### src/rtl/pwm_decoder.sv
// PWM receive decoder: synchronizes pwm_in, measures the period and high time
// between rising edges, and recovers the 2-bit duty code of the source.
module pwm_decoder #(
  parameter int PERIOD      = 8,
  parameter int CNT_W       = 5,
  parameter int SYNC_STAGES = 2
) (
  input  logic       clk,
  input  logic       reset,
  input  logic       pwm_in,
  output logic [1:0] duty_cycle,
  output logic       duty_valid,
  output logic       error,
  output logic       locked
);
  localparam int TIMEOUT = 2 * PERIOD;
  localparam logic [CNT_W-1:0] PERIOD_C   = CNT_W'(PERIOD);
  localparam logic [CNT_W-1:0] TIMEOUT_C  = CNT_W'(TIMEOUT);
  localparam logic [CNT_W-1:0] MAX_HIGH_C = CNT_W'(6);
  localparam logic [CNT_W-1:0] ONE_C      = {{(CNT_W-1){1'b0}}, 1'b1};
  localparam logic [CNT_W-1:0] ZERO_C     = {CNT_W{1'b0}};

  typedef enum logic [1:0] {
    SEARCH  = 2'd0,
    MEASURE = 2'd1,
    ZERO    = 2'd2
  } state_t;

  state_t                 state;
  state_t                 next_state;
  logic [SYNC_STAGES-1:0] sync;
  logic                   pwm_s;
  logic                   pwm_d;
  logic                   rise;
  logic                   timeout;
  logic                   accept;
  logic                   zero_high;
  logic [CNT_W-1:0]       period_cnt;
  logic [CNT_W-1:0]       high_cnt;
  logic [1:0]             duty_next;
  logic                   valid_next;
  logic                   error_next;
  logic                   locked_next;

  assign pwm_s     = sync[SYNC_STAGES-1];
  assign rise      = pwm_s & ~pwm_d;
  // A rise in the same cycle always wins over the timeout.
  assign timeout   = ~rise & (period_cnt == TIMEOUT_C);
  assign zero_high = (high_cnt == ZERO_C);
  assign accept    = (period_cnt == PERIOD_C) & ~high_cnt[0] & (high_cnt <= MAX_HIGH_C);

  always_ff @(posedge clk) begin
    if (reset) begin
      sync  <= {SYNC_STAGES{1'b0}};
      pwm_d <= 1'b0;
    end else begin
      sync  <= {sync[SYNC_STAGES-2:0], pwm_in};
      pwm_d <= pwm_s;
    end
  end

  // Counters restart at 1 on a rise so they hold the full interval at the next rise.
  always_ff @(posedge clk) begin
    if (reset || timeout) begin
      period_cnt <= ZERO_C;
      high_cnt   <= ZERO_C;
    end else if (rise) begin
      period_cnt <= ONE_C;
      high_cnt   <= ONE_C;
    end else begin
      period_cnt <= period_cnt + ONE_C;
      high_cnt   <= high_cnt + CNT_W'(pwm_s);
    end
  end

  always_ff @(posedge clk) begin
    if (reset) state <= SEARCH;
    else       state <= next_state;
  end

  always_comb begin
    next_state = state;
    case (state)
      SEARCH: begin
        if (rise)                        next_state = MEASURE;
        else if (timeout && zero_high)   next_state = ZERO;
        else                             next_state = SEARCH;
      end
      MEASURE: begin
        if (rise)                        next_state = MEASURE;
        else if (timeout && zero_high)   next_state = ZERO;
        else if (timeout)                next_state = SEARCH;
        else                             next_state = MEASURE;
      end
      ZERO: begin
        if (rise) next_state = MEASURE;
        else      next_state = ZERO;
      end
      default: next_state = SEARCH;
    endcase
  end

  always_comb begin
    duty_next   = duty_cycle;
    valid_next  = 1'b0;
    error_next  = 1'b0;
    locked_next = locked;
    case (state)
      SEARCH, MEASURE: begin
        if (rise && (state == MEASURE)) begin
          if (accept) begin
            duty_next   = high_cnt[2:1];
            valid_next  = 1'b1;
            locked_next = 1'b1;
          end else begin
            error_next  = 1'b1;
            locked_next = 1'b0;
          end
        end else if (timeout && zero_high) begin
          duty_next   = 2'd0;
          valid_next  = 1'b1;
          locked_next = 1'b1;
        end else if (timeout) begin
          error_next  = 1'b1;
          locked_next = 1'b0;
        end else begin
          duty_next   = duty_cycle;
        end
      end
      ZERO: begin
        if (rise) begin
          locked_next = 1'b0;
        end else if (timeout) begin
          duty_next   = 2'd0;
          valid_next  = 1'b1;
          locked_next = 1'b1;
        end else begin
          duty_next   = duty_cycle;
        end
      end
      default: begin
        duty_next   = 2'd0;
        locked_next = 1'b0;
      end
    endcase
  end

  always_ff @(posedge clk) begin
    if (reset) begin
      duty_cycle <= 2'd0;
      duty_valid <= 1'b0;
      error      <= 1'b0;
      locked     <= 1'b0;
    end else begin
      duty_cycle <= duty_next;
      duty_valid <= valid_next;
      error      <= error_next;
      locked     <= locked_next;
    end
  end
endmodule

### config.mk
export PLATFORM = ihp-sg13g2
export DESIGN_NAME = pwm_decoder
export DESIGN_NICKNAME = d
export VERILOG_FILES = /design/src/rtl/pwm_decoder.sv
export SDC_FILE = /design/constraint.sdc
export NUM_CORES = 1
export LEC_CHECK = 0
export BUFFER_PORTS_ARGS = -buffer_cell sg13g2_buf_2
export CORE_AREA = 24 24 87 90
export CTS_CLUSTER_SIZE = 7
export DETAILED_ROUTE_END_ITERATION = 10
export DIE_AREA = 0 0 111 114
export HOLD_SLACK_MARGIN = 0.15
export PLACE_DENSITY = 0.77
export SLEW_MARGIN = 30
export SYNTH_ARGS = -nofsm -noshare
export SYNTH_HDL_FRONTEND = slang
export SYNTH_SLANG_ARGS = --single-unit
### constraint.sdc
create_clock -name clk -period 1.15 [get_ports clk]
set_input_delay 0.0575 -clock clk [delete_from_list [all_inputs] [get_ports clk]]
set_output_delay 0.0575 -clock clk [all_outputs]
set_load 0.01 [all_outputs]
== Yosys cells after proc, flatten, opt, wreduce, memory -nomap -nowiden ==
Index checks and enable logic that the tools add are counted.

* Multiplexer cells: 30
* Reduce and logical (&&, ||, !) cells: 10
* Add/sub/neg operators: 2
* Bitwise gates (word level): 8
* Eq/ne operators: 10
* $lt $le $gt $ge: 1

{| class="wikitable"
|+ Operator list
! operator !! count
|-
| $mux W2 || 10
|-
| $mux W1 || 16
|-
| $ne A3 B3 Y1 const B || 3
|-
| $pmux W2 S3 || 1
|-
| $reduce_or A2 Y1 || 3
|-
| $add A5 B1 Y5 || 1
|-
| $add A5 B1 Y5 const B || 1
|-
| $eq A5 B4 Y1 const B || 1
|-
| $eq A5 B5 Y1 const B || 1
|-
| $le A5 B3 Y1 const B || 1
|-
| $logic_not A5 Y1 || 1
|-
| $and A1 B1 Y1 || 4
|-
| $ne A2 B2 Y1 const B || 2
|-
| $ne A4 B4 Y1 const B || 1
|-
| $not A1 Y1 || 4
|-
| $pmux W1 S2 || 2
|-
| $pmux W2 S2 || 1
|-
| $reduce_and A4 Y1 || 1
|-
| $eq A2 B1 Y1 const B || 1
|-
| $eq A2 B2 Y1 const B || 1
|-
| $logic_and A1 B1 Y1 || 2
|-
| $logic_not A2 Y1 || 1
|-
| $reduce_and A2 Y1 || 1
|-
| $logic_or A1 B1 Y1 || 1
|}

* Output and inout port bits: 5
* Bits in registers: 20
* Logic and storage cells: 72

== Depth between registers and ports, before layout ==
Gate-level depths: netlist of the first run.

* Word-level depth: 8
* Mapped depth: 6
* Depth with buffers taken out: 5

== Worst setup path before layout of the first run ==
Ideal clock, no wire load.

* Path kind: register to register
* Start point: register period_cnt[0]
* End point: register duty_valid
* Arrival time: 0.877 ns
* Buffers on the path: 0
* Required time: 1.011 ns
* Setup slack: 0.134 ns
* Period minus slack after synthesis: 1.016 ns
* Stages on the path, launching flop included: 5
* Setup time: 0.139 ns
* Path through: dfrbpq_1 > or3_2 > or4_1 > or2_1 > a221oi_1

* Longest elaborated chain between the ends: 6

{| class="wikitable"
|+ Ends and longest elaborated chain
! item !! RTL line !! source
|-
| from (decl) || 38 || <nowiki>logic [CNT_W-1:0] period_cnt;</nowiki>
|-
| from (signal assigned) || 71 || <nowiki>period_cnt <= period_cnt + ONE_C;</nowiki>
|-
| $eq A5 B4 Y1 / $eq A5 B5 Y1 (equally long branches) || 50, 48 ||
|-
| $and A1 B1 Y1, on equally long branches || 50, 48 ||
|-
| $and A1 B1 Y1 / $logic_and A1 B1 Y1 (equally long branches) || 50, 119 ||
|-
| $mux W1, on equally long branches || 111, 119 ||
|-
| $mux W1 || 110 || <nowiki>if (rise && (state == MEASURE)) begin</nowiki>
|-
| $pmux W1 S2 (*) || 108 || <nowiki>case (state)</nowiki>
|-
| to (signal assigned) || 156 || <nowiki>duty_valid <= valid_next;</nowiki>
|-
| to (decl) || 12 || <nowiki>output logic duty_valid,</nowiki>
|}

Every way passes the cells marked *; elsewhere a longest branch is shown, timed or not.
A chain may end at the register's enable or synchronous reset.

== Worst setup path after layout of the first run ==
* Start point: register period_cnt[1]
* End point: register duty_valid

Same word-level chain as after synthesis.

==> impl_metrics.json, run 1 <==
{
  "outcome": "completed",
  "num_rows": 16,
  "place_hpwl_mm": 1.88,
  "htreeDepth": 2,
  "track_usage_pct": 2.97,
  "drtPass1Iterations": 4,
  "metal2Wirelength_mm": 1.36,
  "syn_area_um2": 1770,
  "multi_input_area_um2": 758,
  "antenna_cells": 0,
  "synth.area.top_cells": "dfrbpq_1 55%, nor2_1 6.6%, xor2_1 4.9%, nand2_1 4.1%, nand2b_1 4.1%",
  "seq_area_um2": 982,
  "cts_num_sinks": 20,
  "yosysSeqAreaShare_pct": 55.4,
  "die_area_um2": 12700,
  "grt_first_pass_wirelength_mm": 4.04,
  "drive_above_1_share_pct": 13.1,
  "n_tap_cell": 0,
  "cts.path.max_buffers": 2,
  "end_kind": "register",
  "grt_max_degree": 9,
  "fin_tns_setup_ns": 0,
  "ir_worst_vdd_mv": 3.62,
  "grt_pass1_vias": 707,
  "grt-ovfl-total": 0,
  "post_drt_wl_per_cell_um": 17.3,
  "synth_flop_cell": "dfrbpq_1",
  "antenna_found_initial": 0,
  "dieHeight_um": 114,
  "start_kind": "register",
  "fillers": 223,
  "coreArea_um2": 3800,
  "switching_share_pct": 14.7,
  "p_comb_share_pct": 5.0,
  "setup_viol": 0,
  "io_buffers": 7,
  "final_max_slew_viol_count": 0,
  "skew_ns": 0.00965,
  "worstPathArrival_ns": 1.11,
  "synthTopCellsByCount": "20 x dfrbpq_1, 16 x nor2_1, 10 x nand2_1",
  "p_leak_uw": 0.115,
  "hp-class": "register to register",
  "power_frac_clock_pct": 18.1,
  "max_slew_margin_pct": 90.9,
  "synth_area_per_cell_um2": 17.0,
  "critPathMaxFanout": 5,
  "yosys.area.top_type": "dfrbpq_1",
  "maxCapViolCount": 0,
  "clk_latency_ns": 0.19,
  "internal_power_uw": 1070,
  "rsz0062_at_grt": "false",
  "first_iter_violations": 38,
  "globalplace.congestion": 0.491,
  "min_period_over_period_pct": 92.4,
  "hold_slack_ns": 0.265,
  "die_x_um": 111,
  "required_ns": 1.20,
  "cts_buffers": 5,
  "p_sw_uw": 184,
  "path_class": "register to register",
  "num_vias": 719,
  "viasPerCell": 5.25,
  "ys_warn_count": 1,
  "cts_tree": "built",
  "cts_root_buf": "buf_2",
  "powerDensity_nw_per_um2": 609,
  "yosysMostFrequentCell": "dfrbpq_1",
  "hold_viol": 0,
  "ys_ff_latch": 20,
  "period_needed_ns": 1.06,
  "wl_metal4_um": 9,
  "metal3_length_um": 995,
  "cts_setup_buffers": 0,
  "ios": 8,
  "start_util_pct": 46.5,
  "tightest_slew_ns": 0.228,
  "drv_fanout": 0,
  "seqPwrFrac_pct": 77.0,
  "routed_wl_mm": 2.37,
  "clk_pin_slew_worst_paths_ns": 0.05,
  "yosysTopAreaCellShare_pct": 55.4,
  "areaGrowthSynthToFinish_pct": 16.5,
  "drc": 0,
  "postRouteAntennaNets": 0,
  "synth_cell_type_count": 25,
  "nets": 142,
  "max_clock_freq_ghz": 0.941,
  "synth_cells": 104
}
layout make-up:
cell class                      count  area share [%]
Inverter                            1           0.264
Timing Repair Buffer               13            6.07
Multi-Input combinational cell     78            36.8
Tie cell                           20            7.04
Clock buffer                        5            2.20
Sequential cell                    20            47.6
flip-flops by register name, indices dropped and copies added, names as in the netlist:
| signal | flops |
|---|---|
| pwm_d | 1 |
| error | 1 |
| period_cnt | 5 |
| sync | 2 |
| duty_cycle | 2 |
| high_cnt | 5 |
| state | 2 |
| duty_valid | 1 |
| locked | 1 |
power by group through the flow:
stage,Clock [uW],Sequential (uW),Combinational (uW)
6_report,227,966,62.3
5_1_grt,265,965,69.7
4_1_cts,232,965,60.8
3_5_place_dp,0,981,56.5
3_3_place_gp,0,980,55.5
2_1_floorplan,0,980,43.4
cell families after synthesis:
family,count (synthesis),synth area share [%]
AND/OR/NAND/NOR,56,27.7
flip-flops,20,55.4
AO/OA/AOI/OAI,14,8.00
XOR/XNOR,8,6.56
buffers and inverters,5,1.95
other,1,0.410
cells in the final DEF (no fill, tap or decap), types with 4 or more instances in the layout:
master	n
buf_2	12
dfrbpq_1	19
nand3_1	4
nand2_1	10
tiehi	20
nor2_1	16
xor2_1	6
o21ai_1	7
nor2b_1	4
buf_1	4
nand2b_1	8
stage by stage:
stage | cells | util (%) | setup slack [ns] | instance area [um2] | total power [uW]
2_1_floorplan | 123 | - | 0.134 | 1910 | 1020
3_3_place_gp | 130 | 51.8 | 0.120 | 1970 | 1040
3_5_place_dp | 130 | 51.8 | 0.0901 | 1970 | 1040
4_1_cts | 137 | 53.9 | 0.0718 | 2050 | 1260
5_1_grt | 137 | 54.2 | 0.0154 | 2060 | 1300
6_report | 137 | 54.2 | 0.0870 | 2060 | 1260
path summary, 6_finish.rpt:
| kind | from | endpoint | slack (ns) | cells after the start |
|---|---|---|---|---|
| hold / removal | sync[0] | sync[1] | 0.26 | 1 |
| hold reg to reg | sync[0] | sync[1] | 0.26 | 1 |
| setup / recovery | period_cnt[1] | duty_valid | 0.09 | 4 |
| setup reg to reg | period_cnt[1] | duty_valid | 0.09 | 4 |
layer usage:
layer	part of all wire [%]	GRT usage, %	vias to the layer above
Metal5	0	0	-
Metal4	0.38	0	0
Metal2	58	7.71	308
Metal3	42	4.60	2
Metal1	-	-	409
repair_timing:
| item | CTS | global route |
|---|---|---|
| hold buffers | 2 | 0 |
| setup endpoints to repair | 0 | 3 |
| endpoints found under the hold margin | 7 | 0 |
| resized for setup | 0 | 2 |
critical path, stage by stage, from the launching register on:
cell and delay, ns:
dfrbpq_2 0.21, or3_2 0.20, or4_1 0.24, or2_1 0.14, a221oi_1 0.14
Note: power is estimated with default switching activity, not from simulation.
==> inputs of run 2 (changes only) <==
BUFFER_PORTS_ARGS = default   (was -buffer_cell sg13g2_buf_2)
DONT_BUFFER_PORTS = 1   (was default)
PLACE_DENSITY = 0.74   (was 0.77)
==> run 2 against run 1 <==
Clock-buffer cell count unchanged. Fmax hardly changed. Non-clock buffer count down 4. Global-route usage is essentially flat. Cell area is 2.6% lower. Final cell count shrank 2.9%. Via count is 1.4% lower. Sequential cell count did not move. Power fell by 0.82%. Hold slack gained 0.0038 ns. Sequential share of layout area up 1.2 points. Critical endpoint unchanged. Highest routed layer unchanged.
==> impl_metrics.json, run 2 (synthesis gave the netlist of run 1 again) <==
{
  "required_ns": 1.20,
  "fin_area_um2": 2010,
  "min_period_over_period_pct": 92.5,
  "areaGrowthSynthToFinish_pct": 13.5,
  "track_usage_pct": 2.97,
  "wl_metal4_um": 65,
  "drtPass1Iterations": 4,
  "final_max_slew_viol_count": 0,
  "place_area_um2": 1920,
  "antenna_cells": 0,
  "hold_viol": 0,
  "cts_tree": "built",
  "post_drt_wl_per_cell_um": 18.5,
  "num_vias": 709,
  "dieHeight_um": 114,
  "coreArea_um2": 3800,
  "place_hpwl_mm": 1.92,
  "hold_slack_ns": 0.268,
  "r2r-end": "duty_valid",
  "clk_pin_slew_worst_paths_ns": 0.06,
  "tightest_slew_ns": 0.214,
  "mostFrequentLayoutCell": "tiehi",
  "io_buffers": 0,
  "worstSetupEndpoint": "duty_valid",
  "setup_viol": 0,
  "fin_tns_setup_ns": 0,
  "maxCapViolCount": 0,
  "critPathMaxFanout": 5,
  "top_regs": "high_cnt (5), period_cnt (5)",
  "cts.path.max_buffers": 2,
  "cts_setup_buffers": 0,
  "grt_first_pass_wirelength_mm": 4.08,
  "dr.max_layer_used": "Metal4",
  "globalplace.congestion": 0.489,
  "num_rows": 16,
  "period_needed_ns": 1.06,
  "grt_pass1_vias": 710,
  "postRouteAntennaNets": 0,
  "htreeDepth": 2,
  "metal2Wirelength_mm": 1.50,
  "first_iter_violations": 38,
  "final_util_pct": 52.8,
  "end_kind": "register",
  "skew_ns": 0.00610,
  "ir_worst_vdd_mv": 2.62,
  "grt_max_degree": 11,
  "path_class": "register to register",
  "grt-ovfl-total": 0,
  "hp-class": "register to register",
  "start_kind": "register",
  "ios": 8,
  "max_clock_freq_ghz": 0.940,
  "p_leak_uw": 0.116,
  "cts_buffers": 5,
  "max_slew_margin_pct": 91.5,
  "most-common-layout-cells": "20 x tiehi, 19 x dfrbpq_1, 16 x nor2_1, 10 x nand2_1, 8 x nand2b_1",
  "clk_latency_ns": 0.19,
  "cts_root_buf": "buf_2",
  "nets": 138,
  "drv_fanout": 0,
  "metal3_length_um": 895,
  "drc": 0,
  "cp-startpoint": "period_cnt[1]",
  "rsz0062_at_grt": "false",
  "outcome": "completed",
  "worstReg2RegStart": "period_cnt[1]",
  "worstRegToRegCells": 4,
  "cts_num_sinks": 20,
  "routed_wl_mm": 2.46,
  "worstPathArrival_ns": 1.12,
  "die_area_um2": 12700,
  "r2r_slack_ns": 0.09,
  "die_x_um": 111,
  "powerDensity_nw_per_um2": 620,
  "n_tap_cell": 0,
  "drive_above_1_share_pct": 7.52,
  "viasPerCell": 5.33,
  "antenna_found_initial": 0,
  "start_util_pct": 46.5
}
[run 2: cell types whose count changed in the layout (fill, tap and decap cells not counted)]
| cell | change |
|---|---|
| buf_1 | +3 |
| nor4_2 | -1 |
| buf_2 | -7 |
| nor4_1 | +1 |
[run 2: power by group]
part | internal (uW) | switching, uW
clock | 86.2 | 131
combinational | 25.4 | 34.3
sequential | 958 | 10.1
[run 2: critical path: stages, from the launching register on]
cell	delay, ns
dfrbpq_2	0.21
or3_2	0.20
or4_1	0.23
or2_1	0.14
a221oi_1	0.15
[run 2: how the worst min path moves through the flow]
stage | start | to | slack, ns | cells after the start
6_report | sync[0] | sync[1] | 0.27 | 1
5_1_grt | sync[0] | sync[1] | 0.28 | 1
4_1_cts | sync[0] | sync[1] | 0.27 | 1
3_5_place_dp | reset | pwm_d | 0.12 | 1
3_3_place_gp | reset | pwm_d | 0.11 | 1
2_1_floorplan | pwm_in | sync[0] | 0.15 | 1
[run 2: final cells by class]
class / count / area (um2)
clock buffers: 5 / 45.4
repair buffers: 9 / 83.5
tie cells: 20 / 145
flip-flops and latches: 20 / 982
inverters: 1 / 5.44
fillers: 233 / 1790
multi-input cells: 78 / 748
[run 2: layer usage]
| metal | vias to the layer above | global-route usage (%) |
|---|---|---|
| Metal1 | 401 | - |
| Metal4 | 0 | 0.154 |
| Metal2 | 294 | 8.25 |
| Metal5 | - | 0 |
| Metal3 | 14 | 4.06 |
[run 2: what timing repair did]
item / CTS / global route
hold endpoints to repair: 20 / 0
endpoints found under the setup margin: 0 / 1
hold buffers: 2 / 0
resized for setup: 0 / 1
[run 2: per-stage QoR]
| stage | setup WS, ns | std cells | total power, uW |
|---|---|---|---|
| after floorplan | 0.134 | 123 | 1020 |
| after global placement | 0.121 | 125 | 1030 |
| after detailed placement | 0.0788 | 125 | 1030 |
| after CTS | 0.0696 | 132 | 1250 |
| after global routing | 0.0180 | 133 | 1290 |
| final | 0.0863 | 133 | 1240 |
==> inputs of run 3 (changes only) <==
ABC_AREA = 1   (was default)
PLACE_DENSITY = 0.75   (was 0.74)
==> run 3 against run 2 <==
Sequential power decreased by 0.6%. Fmax up 0.93%. Routed wire length up 6.1%. Synthesized area up 2.1%. Largest cell class unchanged. Final cell count up 11%. First-iteration DRC count up 66%. Power grew 0.14%. Setup slack better by 0.0098 ns. Cell area rose by 1.7%.
==> impl_metrics.json, run 3 <==
{
  "post_drt_wl_per_cell_um": 17.6,
  "yosys.area.top_type": "dfrbpq_1",
  "drtPass1Iterations": 4,
  "grt_max_degree": 9,
  "yosysSeqAreaShare_pct": 54.3,
  "first_iter_violations": 63,
  "ys_warn_count": 1,
  "globalplace.congestion": 0.471,
  "postRouteAntennaNets": 0,
  "critPathMaxFanout": 7,
  "synth_cell_type_count": 19,
  "maxCapViolCount": 0,
  "syn_area_um2": 1810,
  "worstRegToRegCells": 8,
  "antenna_found_initial": 0,
  "io_buffers": 0,
  "synth_cells": 119,
  "max_slew_margin_pct": 92.2,
  "cts.path.max_buffers": 2,
  "cts_root_buf": "buf_2",
  "nets": 153,
  "seqPwrFrac_pct": 77.2,
  "place_hpwl_mm": 1.94,
  "hold_path_depth": 1,
  "total_power_uw": 1250,
  "skew_ns": 0.00892,
  "grt-ovfl-total": 0,
  "die_area_um2": 12700,
  "top_regs": "high_cnt (5), period_cnt (5)",
  "fin_tns_setup_ns": 0,
  "p_comb_share_pct": 4.6,
  "powerDensity_nw_per_um2": 610,
  "final_max_slew_viol_count": 0,
  "place_ws_ns": 0.135,
  "period_needed_ns": 1.05,
  "required_ns": 1.23,
  "hold_slack_ns": 0.271,
  "htreeDepth": 2,
  "yosysMostFrequentCell": "nor2_1",
  "r2r_slack_ns": 0.1,
  "min_period_over_period_pct": 91.6,
  "num_rows": 16,
  "ios": 8,
  "areaGrowthSynthToFinish_pct": 13.2,
  "final.setup.worst_slack_ns": 0.0961,
  "synthTopCellsByCount": "21 x nor2_1, 20 x dfrbpq_1, 15 x nand2_1",
  "coreArea_um2": 3800,
  "drc": 0,
  "yosysTopAreaCellShare_pct": 54.3,
  "path_class": "register to register",
  "mostFrequentLayoutCell": "nor2_1",
  "cts_tree": "built",
  "ys_ff_latch": 20,
  "outcome": "completed",
  "max_clock_freq_ghz": 0.949,
  "cts_num_sinks": 20,
  "ir_worst_vdd_mv": 4.86,
  "start_kind": "register",
  "track_usage_pct": 3.24,
  "worstReg2RegStart": "period_cnt[0]",
  "p_leak_uw": 0.116,
  "worstPathArrival_ns": 1.13,
  "min_to": "sync[1]",
  "grt_pass1_vias": 730,
  "r2r-end": "duty_cycle[0]",
  "hold_viol": 0,
  "end_kind": "register",
  "drive_above_1_share_pct": 12.2,
  "drv_fanout": 0,
  "synth.area.top_cells": "dfrbpq_1 54%, nor2_1 8.4%, nand2_1 6.0%, nor3_1 4.5%, inv_1 4.2%",
  "start_util_pct": 47.5,
  "setup_viol": 0,
  "hp-start": "sync[0]",
  "most-common-layout-cells": "21 x nor2_1, 20 x dfrbpq_1, 20 x tiehi, 15 x nand2_1, 14 x inv_1",
  "hp-class": "register to register",
  "grt_first_pass_wirelength_mm": 4.32,
  "power_frac_clock_pct": 18.2,
  "internal_power_uw": 1060,
  "synth_flop_cell": "dfrbpq_1",
  "dieHeight_um": 114,
  "tightest_slew_ns": 0.196,
  "switching_share_pct": 15.0,
  "clk_latency_ns": 0.19,
  "num_vias": 765,
  "antenna_cells": 0,
  "routed_wl_mm": 2.61,
  "die_x_um": 111,
  "synth_area_per_cell_um2": 15.2,
  "ctsResizeCount": 0,
  "n_tap_cell": 0,
  "cts_buffers": 5,
  "final_util_pct": 53.7,
  "clk_pin_slew_worst_paths_ns": 0.06,
  "p_sw_uw": 187,
  "viasPerCell": 5.17
}
==> run 3: through the flow <==
stage	cell area, um2	instances
floorplan	1940	138
global placement	1940	138
detailed placement	1940	138
CTS	2020	145
global route	2040	148
finish	2040	148
==> run 3: what timing repair did <==
action,in CTS,in global routing
hold buffers,2,0
setup buffers,0,3
hold endpoints to repair,12,0
endpoints found under the setup margin,0,1
==> run 3: worst max path at each step <==
| stage | slack (ns) | endpoint | cells after the start | start |
|---|---|---|---|---|
| 6_report | 0.1 | duty_cycle[0] | 8 | period_cnt[0] |
| 5_1_grt | -0.007 | duty_cycle[1] | 8 | period_cnt[0] |
| 4_1_cts | 0.11 | duty_cycle[1] | 8 | period_cnt[0] |
| 3_5_place_dp | 0.14 | duty_cycle[0] | 8 | period_cnt[0] |
| 3_3_place_gp | 0.20 | locked | 10 | sync[1] |
| 2_1_floorplan | 0.25 | duty_cycle[0] | 8 | period_cnt[0] |
==> run 3: layout make-up <==
type,instances,area [um2]
Tie cell,20,145
Inverter,15,83.5
Clock buffer,5,45.4
Timing Repair Buffer,6,61.7
Multi-Input combinational cell,82,728
Sequential cell,20,980
Fill cell,221,1760
==> run 3: cell families (layout without fill, tap and decap cells) <==
group / after synthesis / in the layout / synth area share [%]
simple gates: 72 / 72 / 34.7
flops: 20 / 20 / 54.3
buf+inv: 16 / 26 / 5.03
compound gates: 8 / 8 / 4.02
xor+xnor: 2 / 2 / 1.61
other cells: 1 / 20 / 0.402
==> run 3: power groups by stage <==
stage          Combinational, uW  Clock (uW)  Sequential (uW)
3_5_place_dp                50.1           0              978
3_3_place_gp                47.8           0              977
4_1_cts                     56.3         240              962
2_1_floorplan               42.3           0              975
6_report                    57.3         227              962
5_1_grt                     65.8         264              961
==> run 3: per-layer routing <==
layer / part of all wire, % / track usage, % / routed length, um / vias to the layer above
Metal5: 0 / 0 / 0 / -
Metal3: 39 / 4.75 / 1020 / 24
Metal4: 4.9 / 0 / 129 / 0
Metal1: - / - / - / 428
Metal2: 56 / 8.75 / 1460 / 313
==> run 3: worst max-delay path, stage by stage (launching register included) <==
cell and delay, ns:
dfrbpq_1 0.21, nor2_2 0.10, nand2_2 0.07, nor3_2 0.19
nor2_1 0.08, nor2_2 0.09, nand2_2 0.08, nand2b_2 0.04
nor2b_2 0.09
